File: config.mk
export PLATFORM = asap7
export DESIGN_NAME = brick_field
export DESIGN_NICKNAME = d
export VERILOG_FILES = /design/src/rtl/brick_pkg.sv /design/src/rtl/brick_probe.sv /design/src/rtl/brick_field.sv
export SDC_FILE = /design/constraint.sdc
export NUM_CORES = 1
export LEC_CHECK = 0
export BUFFER_PORTS_ARGS = -buffer_cell BUFx2_ASAP7_75t_R
export CORE_UTILIZATION = 45
export CORNER = TC
export DETAILED_ROUTE_END_ITERATION = 6
export GPL_TIMING_DRIVEN = 0
export PLACE_DENSITY = 0.67
export SETUP_SLACK_MARGIN = 50.0
export SLEW_MARGIN = 20
export SYNTH_ARGS = -nofsm -noshare
export SYNTH_HDL_FRONTEND = slang
export SYNTH_SLANG_ARGS = --single-unit
File: constraint.sdc
# times in ps, capacitances in fF
create_clock -name clock -period 1030 [get_ports clock]
set_clock_uncertainty 15 [all_clocks]
set_input_delay 206 -clock clock [delete_from_list [all_inputs] [get_ports clock]]
set_output_delay 206 -clock clock [all_outputs]
set_load 0.5 [all_outputs]
File: src/rtl/brick_pkg.sv
// Shared encodings for the breakout brick field: ball direction bits, FSM states
// and the combo ceiling.
package brick_pkg;

    // ball_dir[1] selects vertical motion, ball_dir[0] horizontal motion.
    localparam logic DIR_UP    = 1'b0;
    localparam logic DIR_DOWN  = 1'b1;
    localparam logic DIR_LEFT  = 1'b0;
    localparam logic DIR_RIGHT = 1'b1;

    typedef enum logic [1:0] {
        ST_IDLE  = 2'd0,
        ST_PROBE = 2'd1,
        ST_APPLY = 2'd2,
        ST_CLEAR = 2'd3
    } state_t;

    localparam logic [2:0] COMBO_MAX = 3'd7;

endpackage

File: src/rtl/brick_probe.sv
// Combinational neighbour lookup: turns the ball cell and direction into the
// vertical, horizontal and diagonal brick indices plus their validity.
module brick_probe
    import brick_pkg::*;
#(
    parameter int ROWS    = 7,
    parameter int COLS    = 8,
    parameter int BRICK_W = 2,
    parameter int POS_W   = 4,
    parameter int IDX_W   = 6
) (
    input  logic [POS_W-1:0] ball_row,
    input  logic [POS_W-1:0] ball_col,
    input  logic [1:0]       ball_dir,
    output logic [IDX_W-1:0] v_idx,
    output logic [IDX_W-1:0] h_idx,
    output logic [IDX_W-1:0] d_idx,
    output logic             v_ok,
    output logic             h_ok,
    output logic             d_ok
);

    int  r, c, vr, hc, own_b, h_b;
    logic row_in, col_in, own_in;

    always_comb begin
        r  = int'(ball_row);
        c  = int'(ball_col);
        vr = (ball_dir[1] == DIR_UP)   ? r - 1 : r + 1;
        hc = (ball_dir[0] == DIR_LEFT) ? c - 1 : c + 1;
        own_b = c / BRICK_W;
        h_b   = hc / BRICK_W;
        // Signed ints make a step off row/col 0 land at -1, which simply fails the range test.
        row_in = (vr >= 0) && (vr < ROWS);
        col_in = (hc >= 0) && (hc < COLS * BRICK_W);
        own_in = (c < COLS * BRICK_W);
        v_ok  = row_in && own_in;
        h_ok  = (r < ROWS) && col_in && (h_b != own_b);
        d_ok  = row_in && col_in;
        v_idx = IDX_W'(vr * COLS + own_b);
        h_idx = IDX_W'(r * COLS + h_b);
        d_idx = IDX_W'(vr * COLS + h_b);
    end

endmodule

File: src/rtl/brick_field.sv
// Brick grid collision/score engine: per-brick hit points, probe/apply FSM,
// saturating score and bounce pulses. Define COMBO_EN for combo scoring.
module brick_field
    import brick_pkg::*;
#(
    parameter int ROWS    = 7,
    parameter int COLS    = 8,
    parameter int BRICK_W = 2,
    parameter int HP_W    = 2,
    parameter int INIT_HP = 1,
    parameter int SCORE_W = 10,
    parameter int POS_W   = 4
) (
    input  logic                 clock,
    input  logic                 reset,
    input  logic                 tick,
    input  logic                 level_load,
    input  logic                 paddle_hit,
    input  logic [POS_W-1:0]     ball_row,
    input  logic [POS_W-1:0]     ball_col,
    input  logic [1:0]           ball_dir,
    output logic [ROWS*COLS-1:0] bricks_alive,
    output logic [SCORE_W-1:0]   score,
    output logic                 hit,
    output logic                 bounce_v,
    output logic                 bounce_h,
    output logic                 level_clear
);

    localparam int NB    = ROWS * COLS;
    localparam int IDX_W = (NB > 1) ? $clog2(NB) : 1;
    localparam int SUM_W = SCORE_W + 5;
    localparam logic [HP_W-1:0]    HP_LOAD   = HP_W'(INIT_HP);
    localparam logic [SCORE_W-1:0] SCORE_MAX = '1;

    state_t           state;
    logic [HP_W-1:0]  hp      [NB];
    logic [HP_W-1:0]  hp_next [NB];
    logic [POS_W-1:0] lat_row, lat_col;
    logic [1:0]       lat_dir;
    logic [IDX_W-1:0] p_v_idx, p_h_idx, p_d_idx;
    logic             p_v_ok, p_h_ok, p_d_ok;
    logic [IDX_W-1:0] r_v_idx, r_h_idx, r_d_idx;
    logic             r_v_live, r_h_live, r_d_live;
    logic             v_hit, h_hit, d_hit, any_hit, any_left, dmg;
    logic [1:0]       n_dmg;
    logic [3:0]       pts;
    logic [4:0]       add;
    logic [SUM_W-1:0] sum;
    logic [SCORE_W-1:0] score_next;

    brick_probe #(
        .ROWS(ROWS), .COLS(COLS), .BRICK_W(BRICK_W), .POS_W(POS_W), .IDX_W(IDX_W)
    ) u_probe (
        .ball_row(lat_row),
        .ball_col(lat_col),
        .ball_dir(lat_dir),
        .v_idx(p_v_idx),
        .h_idx(p_h_idx),
        .d_idx(p_d_idx),
        .v_ok(p_v_ok),
        .h_ok(p_h_ok),
        .d_ok(p_d_ok)
    );

    always_comb begin
        for (int i = 0; i < NB; i++) bricks_alive[i] = (hp[i] != '0);
    end

`ifdef COMBO_EN
    logic [2:0] combo;

    always_ff @(posedge clock or negedge reset) begin
        if (!reset) begin
            combo <= 3'd0;
        end else if (paddle_hit || level_load) begin
            combo <= 3'd0;
        end else if (state == ST_APPLY && any_hit && combo != COMBO_MAX) begin
            combo <= combo + 3'd1;
        end
    end

    assign pts = 4'd1 + {1'b0, combo};
`else
    logic unused_paddle;
    assign unused_paddle = paddle_hit;
    assign pts = 4'd1;
`endif

    // D only counts when neither orthogonal neighbour is live, so it can never
    // double-damage the V brick even when both map to the same index.
    always_comb begin
        v_hit   = r_v_live;
        h_hit   = r_h_live;
        d_hit   = r_d_live && !r_v_live && !r_h_live;
        any_hit = v_hit || h_hit || d_hit;
        n_dmg   = {1'b0, v_hit} + {1'b0, h_hit} + {1'b0, d_hit};
        add     = 5'(n_dmg) * 5'(pts);
        sum     = SUM_W'(score) + SUM_W'(add);
        score_next = (sum > SUM_W'(SCORE_MAX)) ? SCORE_MAX : sum[SCORE_W-1:0];
        any_left = 1'b0;
        dmg      = 1'b0;
        for (int i = 0; i < NB; i++) begin
            dmg = (v_hit && r_v_idx == IDX_W'(i)) ||
                  (h_hit && r_h_idx == IDX_W'(i)) ||
                  (d_hit && r_d_idx == IDX_W'(i));
            hp_next[i] = dmg ? hp[i] - HP_W'(1) : hp[i];
            any_left   = any_left || (hp_next[i] != '0);
        end
    end

    always_ff @(posedge clock or negedge reset) begin
        if (!reset) begin
            state       <= ST_IDLE;
            for (int i = 0; i < NB; i++) hp[i] <= HP_LOAD;
            score       <= '0;
            hit         <= 1'b0;
            bounce_v    <= 1'b0;
            bounce_h    <= 1'b0;
            level_clear <= 1'b0;
            lat_row     <= '0;
            lat_col     <= '0;
            lat_dir     <= '0;
            r_v_idx     <= '0;
            r_h_idx     <= '0;
            r_d_idx     <= '0;
            r_v_live    <= 1'b0;
            r_h_live    <= 1'b0;
            r_d_live    <= 1'b0;
        end else begin
            hit      <= 1'b0;
            bounce_v <= 1'b0;
            bounce_h <= 1'b0;
            if (level_load) begin
                for (int i = 0; i < NB; i++) hp[i] <= HP_LOAD;
                level_clear <= 1'b0;
                state       <= ST_IDLE;
            end else begin
                case (state)
                    ST_IDLE: begin
                        if (tick) begin
                            lat_row <= ball_row;
                            lat_col <= ball_col;
                            lat_dir <= ball_dir;
                            state   <= ST_PROBE;
                        end
                    end
                    ST_PROBE: begin
                        r_v_idx  <= p_v_idx;
                        r_h_idx  <= p_h_idx;
                        r_d_idx  <= p_d_idx;
                        r_v_live <= p_v_ok && bricks_alive[p_v_idx];
                        r_h_live <= p_h_ok && bricks_alive[p_h_idx];
                        r_d_live <= p_d_ok && bricks_alive[p_d_idx];
                        state    <= ST_APPLY;
                    end
                    ST_APPLY: begin
                        hp       <= hp_next;
                        score    <= score_next;
                        hit      <= any_hit;
                        bounce_v <= v_hit || d_hit;
                        bounce_h <= h_hit || d_hit;
                        if (!any_left) begin
                            level_clear <= 1'b1;
                            state       <= ST_CLEAR;
                        end else begin
                            state <= ST_IDLE;
                        end
                    end
                    ST_CLEAR: state <= ST_CLEAR;
                    default:  state <= ST_IDLE;
                endcase
            end
        end
    end

endmodule
==> results of run 1 <==
[how the worst max path moves through the flow]
stage / depth (start not counted) / endpoint / start
floorplan: 8 / score[0] / level_load
global placement: 1 / hp[24] / reset
detailed placement: 9 / score[3] / level_load
CTS: 9 / level_clear / r_h_idx[2]
global route: 9 / level_clear / r_h_idx[2]
finish: 9 / level_clear / r_h_idx[2]
[flip-flops by register name, indices dropped and copies added, names as in the netlist, 2 cells and up]
| signal | cells |
|---|---|
| hp | 112 |
| score | 10 |
| r_h_idx | 6 |
| r_v_idx | 6 |
| lat_col | 4 |
| lat_row | 4 |
| r_d_idx | 3 |
| lat_dir | 2 |
| state | 2 |
[through the flow]
| step | util, % | power, µW |
|---|---|---|
| finish | 51.9 | 621 |
| global route | 51.9 | 637 |
| CTS | 51.9 | 616 |
| detailed placement | 50.5 | 452 |
| global placement | 50.2 | 449 |
| floorplan | - | 399 |
[per-layer routing]
metal | share of wire [%] | track usage, % | routed length, µm
M7 | 0.19 | 0.224 | 11
M6 | 0.017 | 0.0124 | 1
M5 | 3.5 | 3.37 | 201
M3 | 49 | 27.4 | 2790
M2 | 33 | 30.6 | 1880
M4 | 15 | 5.14 | 858
[Yosys cell counts, drive strengths merged, types with 14 or more instances]
cell type | n | area share [%]
OR2 | 27 | 1.3
AND3 | 66 | 3.1
BUF | 95 | 3.9
NOR2 | 41 | 2.0
OAI22 | 19 | 1.5
OR5 | 16 | 1.0
AO22 | 29 | 2.0
OA21 | 24 | 1.3
INV | 99 | 2.4
AO222 | 53 | 5.0
AND4 | 39 | 2.1
OA211 | 49 | 3.1
AOI21 | 18 | 1.1
OR3 | 59 | 2.8
AO21 | 81 | 3.8
AO32 | 14 | 0.88
OR4 | 40 | 2.2
XNOR2 | 134 | 12
DFFASRHQN | 156 | 32
NAND2 | 167 | 7.9
AND2 | 94 | 4.4
[power groups by stage]
stage | Sequential (µW) | Clock [µW] | Combinational, µW
floorplan | 172 | 0 | 227
global placement | 174 | 0 | 275
detailed placement | 174 | 0 | 278
CTS | 171 | 167 | 278
global route | 172 | 174 | 292
finish | 171 | 166 | 284
[critical path, cell delays in order (launching register included)]
cell	delay [ps]
DFFASRHQNx1	83
BUFx2	45
AND3x1	40
AOI221x1	56
XNOR2x1	40
OR5x1	57
OR5x1	55
OR4x1	38
OR4x1	57
OAI22x1	24
[logic make-up after synthesis]
family | count (synthesis)
adders and majority gates | 1
buffers and inverters | 194
and+or+nand+nor | 563
AOI/OAI and AO/OA | 322
xor gates and xnor gates | 139
other | 1
DFF | 156
[cell type report]
class,count,area [µm²]
plain buffers,95,7.28
clock buffers,20,3.85
clock inverters,12,1.68
fillers,2106,195
inverters,99,4.45
multi-input cells,1025,115
flip-flops and latches,156,59.1
well taps,148,4.32
tie cells,156,6.82
repair buffers,86,7.44
==> flow_metrics.py, run 1 <==
metrics = {
    "global_route": {
        "overflow": 0,
        "grt_usage_pct": 13.6,
        "grt_pass1_vias": 13000,
        "grt_pass1_wl_um": 8170,
        "grt_max_degree": 47,
    },
    "pwr": {
        "p_per_area_nw_per_um2": 2960,
        "power_frac_seq_pct": 27.5,
        "p_leak_uw": 0.181,
        "peakVddDrop_mv": 1.24,
        "p_int_uw": 354,
        "clkPwrFrac_pct": 26.7,
        "switching_power_uw": 267,
        "p_comb_share_pct": 45.8,
        "switching_share_pct": 43.0,
    },
    "logic_synthesis": {
        "synthSimpleGateAreaFrac_pct": 28.0,
        "synth_compound_gate_area_share_pct": 21.7,
        "synth_area_per_cell_um2": 0.135,
        "synth_fa_ha_area_share_pct": 0.110,
        "synth_cells": 1376,
        "ys_types": 44,
        "yosysWarnings": 1,
        "ys.flop_type": "DFFASRHQNx1",
        "seq_area_frac_synth_pct": 31.8,
        "async_flop_share_pct": 100,
        "ys_ff_latch": 156,
        "synth_xor_area_share_pct": 12.0,
        "synth_comb_area_leader": "simple AND/OR/NAND/NOR gates",
        "synth_area_um2": 186,
    },
    "finish": {
        "final_cell_mix": "167 x NAND2x1, 166 x BUFx2, 156 x DFFASRHQNx1, 156 x TIEHIx1, 132 x XNOR2x2",
        "final_layout_size_suffix_gt1_share_pct": 37.8,
        "final-instance-count-excl-fill": 1797,
        "mostFrequentLayoutCell": "NAND2x1",
        "design_area_um2": 210,
        "antennaDiodeCount": 0,
        "syn_to_final_growth_pct": 12.9,
        "layout.nets": 1652,
    },
    "sta": {
        "fin_crit_sh_pct": 52.6,
        "max_freq_mhz": 1850,
        "rsz0062_at_grt": "no",
        "whs_ps": 42.9,
        "slew_headroom_pct": 53.5,
        "setup_viol": 0,
        "hold_viol": 0,
        "setup_ws_ps": 488,
        "worstMarginPinSlew_ps": 149,
        "drv_slew": 0,
        "fin_tns_setup_ps": 0,
        "final.min_clock_period_ps": 542,
    },
    "placed_design": {
        "gp_congestion": 0.681,
        "dpl-instance-area_um2": 204,
        "placed_cells": 1765,
        "dpl.hpwl_um": 4550,
        "portBuffers": 83,
        "post-place-ws_ps": 466,
    },
    "setup_path": {
        "crit_type": "flop to flop",
        "end_kind": "flop",
        "worstPathArrival_ps": 595,
        "reg2reg_to": "level_clear",
        "rrSetupSlack_ps": 488,
        "crit-reg2reg-launch": "r_h_idx[2]",
        "start_kind": "flop",
        "cp_max_fo": 10,
        "reg2reg_depth": 9,
        "required_ps": 1083,
    },
    "floorplanning": {
        "die-area_um2": 498,
        "fp.dieH_um": 22.3,
        "core_area_um2": 405,
        "io_pins": 85,
        "initial_core_util_pct": 45.9,
        "die_w_um": 22.3,
        "rows": 74,
    },
    "hold_path": {
        "worst_hold_path.endpoint": "level_clear",
        "holdPathStages": 1,
        "hp-class": "flop to flop",
        "min-delay-start": "level_clear",
    },
    "clock_network": {
        "clkTransAtPathRegs_ps": 17,
        "cts_hold_buf": 0,
        "cts_resized": 0,
        "clkSinkCount": 156,
        "cts_made_buffers": 17,
        "insertion_delay_ps": 93,
        "cts-root-buf": "BUFx4",
        "htreeDepth": 4,
        "cts_setup_buffers": 0,
        "cts_tree": "done",
        "cts_buffer_depth": 2,
    },
    "detailed_routing": {
        "drt-pass1-iter-count": 4,
        "vias": 15700,
        "wl_um": 5750,
        "wl_per_cell_um": 3.20,
        "vias_per_cell": 8.73,
        "drc": 0,
        "drt_iter0_markers": 447,
        "postRouteAntennaNets": 0,
    },
    "outcome": {
        "status": "completed",
    },
    "job": {
        "drv_cap": 0,
    },
}
Power figures use the tool's default switching activity.
==> run 2, diff against run 1 <==
Settings changed: PLACE_DENSITY 0.67 to 0.69.
Clock period 1030 ps to 450 ps, I/O delays scaled along.
==> run 2 against run 1 <==
Compared with the run above: critical path depth is 1 higher; clock power is 130% higher; worst setup slack got worse by 540 ps; the flow now finishes with violations (negative setup slack); flip-flop and latch count unchanged; sequential power is 120% higher; largest power group unchanged; total power up 150%.
==> flow_metrics.py, run 2 (synthesis results as in run 1) <==
metrics = {
    "setup_path": {
        "required_ps": 506,
        "slowest_delay_ps": 76,
        "start_kind": "flop",
        "end_kind": "flop",
        "path_cells": "BUFx6f > AND5x2 > BUFx6f > AO222x2 > AND2x2 > OR5x1 > OR5x1 > OR4x1 > OR4x2 > OAI22x1",
        "cp_max_fo": 7,
        "crit_family": "simple AND/OR/NAND/NOR gates",
        "worstPathArrival_ps": 556,
        "critPathBufInv": 2,
        "worst_path_max_delay_cell": "DFFASRHQNx1",
        "crit_type": "flop to flop",
    },
    "clock_network": {
        "htreeDepth": 4,
        "cts_made_buffers": 17,
        "clkSinkCount": 156,
        "cts-root-buf": "BUFx4",
        "cts_buffer_depth": 2,
        "insertion_delay_ps": 96,
        "clkTransAtPathRegs_ps": 17,
        "cts_tree": "done",
    },
    "finish": {
        "final_layout_size_suffix_gt1_share_pct": 41.2,
        "final_cell_mix": "165 x NAND2x1, 159 x BUFx2, 156 x DFFASRHQNx1, 156 x TIEHIx1, 132 x XNOR2x2",
        "antennaDiodeCount": 0,
        "largest_reg_flops": 112,
        "layout.nets": 1722,
        "biggestRegsByFlops": "hp x112, score x10",
        "mostFrequentLayoutCell": "NAND2x1",
        "regMostFlops": "hp",
        "final_util_pct": 54.5,
        "syn_to_final_growth_pct": 18.8,
    },
    "placed_design": {
        "dpl.hpwl_um": 4490,
        "post-place-ws_ps": -65.0,
        "gp_congestion": 0.670,
        "portBuffers": 83,
    },
    "floorplanning": {
        "rows": 74,
        "fp.dieH_um": 22.3,
        "core_area_um2": 405,
        "die_w_um": 22.3,
        "initial_core_util_pct": 45.9,
        "die-area_um2": 498,
        "io_pins": 85,
    },
    "detailed_routing": {
        "vias": 16100,
        "drt-pass1-iter-count": 5,
        "vias_per_cell": 8.60,
        "postRouteAntennaNets": 0,
        "wl_um": 5820,
        "drc": 0,
        "drt_iter0_markers": 488,
        "wl_per_cell_um": 3.12,
    },
    "global_route": {
        "overflow": 0,
        "grt_max_degree": 55,
        "grt_pass1_wl_um": 8310,
        "grt_usage_pct": 13.8,
        "grt_pass1_vias": 13400,
    },
    "pwr": {
        "clkPwrFrac_pct": 25.4,
        "p_int_uw": 889,
        "switching_share_pct": 42.1,
        "p_per_area_nw_per_um2": 6960,
        "switching_power_uw": 647,
        "p_leak_uw": 0.198,
        "p_comb_share_pct": 49.8,
        "peakVddDrop_mv": 3.06,
        "power_frac_seq_pct": 24.9,
    },
    "sta": {
        "drv_slew": 0,
        "worstMarginPinSlew_ps": 111,
        "setup_viol": 3,
        "slew_headroom_pct": 65.4,
        "fin_crit_sh_pct": 111,
        "max_freq_mhz": 2000,
        "hold_viol": 0,
        "rsz0062_at_grt": "yes",
        "setup_ws_ps": -49.7,
        "final.min_clock_period_ps": 500,
    },
    "job": {
        "drv_cap": 0,
    },
    "hold_path": {
        "hp-class": "input port to flop",
    },
    "outcome": {
        "violations": "negative setup slack",
        "status": "finished, violations left",
    },
}
## run 2: worst paths after layout
path,from,endpoint,slack [ps],cells past startpoint
worst max-delay path,r_v_live,state[1],-50,10
worst max register to register,r_v_live,state[1],-50,10
worst min-delay path,tick,state[0],9,3
worst min register to register,level_clear,level_clear,43,1
min in group asynchronous,reset,hp[89],12,3
max in group asynchronous,reset,hp[24],292,4
## run 2: per-layer routing
layer / routed length [µm] / global-route usage [%] / up-vias
M1: - / - / 5452
M5: 209 / 3.49 / 4
M4: 915 / 5.16 / 186
M2: 1860 / 31.0 / 8859
M6: 1 / 0 / 0
M3: 2830 / 27.8 / 1563
M7: 0 / 0 / -
## run 2: final cells by class
type	instances	area, µm²
fillers	2148	184
inverters	99	4.55
flip-flops and latches	156	59.1
repair buffers	156	14.1
tie cells	156	6.82
clock inverters	13	2.95
multi-input cells	1025	116
plain buffers	95	8.78
clock buffers	19	3.78
well taps	148	4.32
## run 2: repair_timing
action / 4_1_cts / 5_1_grt
gates resized for setup: 58 / 11
setup endpoints to repair: 16 / 16
hold endpoints to repair: 24 / 0
cloned: 8 / 0
setup buffers: 40 / 10
pin swaps: 33 / 13
hold buffers: 12 / 0
## run 2: power groups by stage
stage | Combinational (µW) | Sequential, µW | Clock (µW)
2_1_floorplan | 528 | 395 | 0
3_3_place_gp | 634 | 400 | 0
3_5_place_dp | 640 | 400 | 0
4_1_cts | 731 | 383 | 391
5_1_grt | 785 | 384 | 405
6_report | 765 | 382 | 390
## run 2: tightest hold or removal path: cells and delay by family
family                 cells  cell delay (ps)
AOI/OAI and AO/OA          2               24
buffers and inverters      1               17
## run 2: stage by stage
| step | hold slack, ps | setup TNS [ps] | cells | instance area (µm²) | power [µW] |
|---|---|---|---|---|---|
| final | 9.03 | -146 | 1867 | 221 | 1540 |
| after global placement | 42.7 | -6952 | 1762 | 204 | 1030 |
| after CTS | 4.77 | -117 | 1857 | 219 | 1500 |
| after detailed placement | 43.0 | -314 | 1765 | 205 | 1040 |
| after floorplan | 40.5 | -3.69 | 1531 | 194 | 923 |
| after global routing | 1.95 | -150 | 1867 | 221 | 1570 |
==> run 3, diff against run 2 <==
Settings changed: MAX_ROUTING_LAYER set to M5.
==> run 3 against run 2 <==
Compared with the run above: die area stayed put; first-iteration DRC count rose by 4.1%; the run still ends with negative setup slack unresolved; count of clock-buffer cells in the layout did not move; critical path type unchanged; register-to-register slack is essentially flat; worst setup slack worse by 0.61 ps; cell area about the same; routed wire length up 0.10%; highest routed layer is now M5.
==> flow_metrics.py, run 3 (synthesis results as in run 1) <==
metrics = {
    "setup_path": {
        "crit_type": "flop to flop",
        "start_kind": "flop",
        "rrSetupSlack_ps": -50,
        "required_ps": 505,
        "path_cells": "BUFx6f > BUFx3 > NOR2x1 > AND3x1 > AO222x2 > XNOR2x2 > OR5x1 > OR5x1 > OR4x1 > OR4x2 > OAI22x1",
        "cp_max_fo": 7,
        "worst_path_max_delay_cell": "DFFASRHQNx1",
        "critPathMostFrequentCell": "OR5x1",
        "reg2reg_to": "state[1]",
        "slowest_delay_ps": 61,
        "end_kind": "flop",
        "worstPathArrival_ps": 555,
        "reg2reg_depth": 11,
        "crit-reg2reg-launch": "r_h_idx[2]",
    },
    "job": {
        "drv_cap": 0,
    },
    "pwr": {
        "peakVddDrop_mv": 2.94,
        "p_leak_uw": 0.198,
        "fin_total_pwr_uw": 1540,
        "p_per_area_nw_per_um2": 6960,
    },
    "sta": {
        "setup_viol": 3,
        "setup_ws_ps": -50.3,
        "rsz0062_at_grt": "yes",
        "whs_ps": 8.92,
        "fin_tns_setup_ps": -149,
        "hold_viol": 0,
        "max_freq_mhz": 2000,
        "final.min_clock_period_ps": 500,
        "slew_headroom_pct": 60.1,
        "drv_slew": 0,
        "fin_crit_sh_pct": 111,
        "worstMarginPinSlew_ps": 128,
    },
    "clock_network": {
        "clkSinkCount": 156,
        "cts-root-buf": "BUFx4",
        "clkTransAtPathRegs_ps": 19,
        "htreeDepth": 4,
        "cts_buffer_depth": 2,
        "cts_made_buffers": 17,
        "cts_tree": "done",
        "insertion_delay_ps": 93,
    },
    "floorplanning": {
        "initial_core_util_pct": 45.9,
        "die-area_um2": 498,
        "fp.dieH_um": 22.3,
        "core_area_um2": 405,
        "rows": 74,
        "die_w_um": 22.3,
        "io_pins": 85,
    },
    "finish": {
        "mostFrequentLayoutCell": "NAND2x1",
        "biggestRegsByFlops": "hp x112, score x10",
        "final_util_pct": 54.5,
        "final_cell_mix": "166 x NAND2x1, 158 x BUFx2, 156 x DFFASRHQNx1, 156 x TIEHIx1, 132 x XNOR2x2",
        "syn_to_final_growth_pct": 18.7,
        "antennaDiodeCount": 0,
        "largest_reg_flops": 112,
        "regMostFlops": "hp",
        "final_layout_size_suffix_gt1_share_pct": 41.2,
        "layout.nets": 1722,
    },
    "hold_path": {
        "worst_hold_path.endpoint": "state[0]",
        "hp-class": "input port to flop",
        "min-delay-start": "tick",
        "holdPathStages": 3,
    },
    "placed_design": {
        "dpl.hpwl_um": 4490,
        "post-place-ws_ps": -65.1,
        "gp_congestion": 0.765,
        "portBuffers": 83,
    },
    "global_route": {
        "grt_pass1_wl_um": 8330,
        "grt_usage_pct": 18.0,
        "grt_max_degree": 55,
        "grt_pass1_vias": 13400,
        "overflow": 0,
    },
    "detailed_routing": {
        "wl_per_cell_um": 3.12,
        "drt-pass1-iter-count": 5,
        "wl_um": 5820,
        "drc": 0,
        "vias_per_cell": 8.64,
        "vias": 16100,
        "postRouteAntennaNets": 0,
        "drt_iter0_markers": 508,
    },
    "outcome": {
        "status": "finished, violations left",
        "violations": "negative setup slack",
    },
}
==> run 3: layout make-up <==
type | instances | area (µm²)
clock buffers | 19 | 3.78
well taps | 148 | 4.32
repair buffers | 156 | 14.0
inverters | 99 | 4.55
fillers | 2148 | 184
flip-flops and latches | 156 | 59.1
plain buffers | 95 | 8.76
clock inverters | 13 | 2.95
tie cells | 156 | 6.82
multi-input cells | 1025 | 116
==> run 3: report_power, final <==
| group | switching (µW) | total, µW | internal, µW | leakage (µW) |
|---|---|---|---|---|
| Sequential | 33.3 | 383 | 349 | 0.0271 |
| Combinational | 419 | 763 | 344 | 0.163 |
| Clock | 196 | 390 | 194 | 0.00749 |
==> run 3: what timing repair did <==
item,in CTS,in global routing
endpoints found under the hold margin,24,0
pin swaps,33,13
cloned,8,1
hold buffers,12,0
endpoints found under the setup margin,16,16
setup buffers,40,9
resized for setup,61,6
==> run 3: layer usage <==
layer  wire length, µm  global-route usage (%)
M7                   0                       -
M6                   0                       -
M5                 186                    3.14
M4                 853                    5.01
M3                2870                    28.1
M2                1910                    31.2
==> run 3: worst max-delay path, delay by kind of cell, from the launching register on <==
family | cells | cell delay, ps
xor gates and xnor gates | 1 | 40
AOI/OAI and AO/OA | 2 | 56
DFF | 1 | 61
buffers and inverters | 2 | 44
and+or+nand+nor | 6 | 253
==> run 3: worst max-delay path by stage <==
| stage | slack, ps | to | depth (start not counted) | from |
|---|---|---|---|---|
| after floorplan | -2 | state[1] | 10 | r_v_live |
| after global placement | -134 | hp[24] | 1 | reset |
| after detailed placement | -65 | state[1] | 9 | r_d_live |
| after global routing | -50 | state[0] | 10 | h_hit |
| after CTS | -39 | state[1] | 10 | r_d_idx[4] |
| final | -50 | state[1] | 11 | r_h_idx[2] |
==> run 3: per-stage QoR <==
stage          instances  instance area, µm²
6_report            1867                 220
5_1_grt             1867                 220
4_1_cts             1857                 219
3_5_place_dp        1765                 205
3_3_place_gp        1762                 204
2_1_floorplan       1531                 194
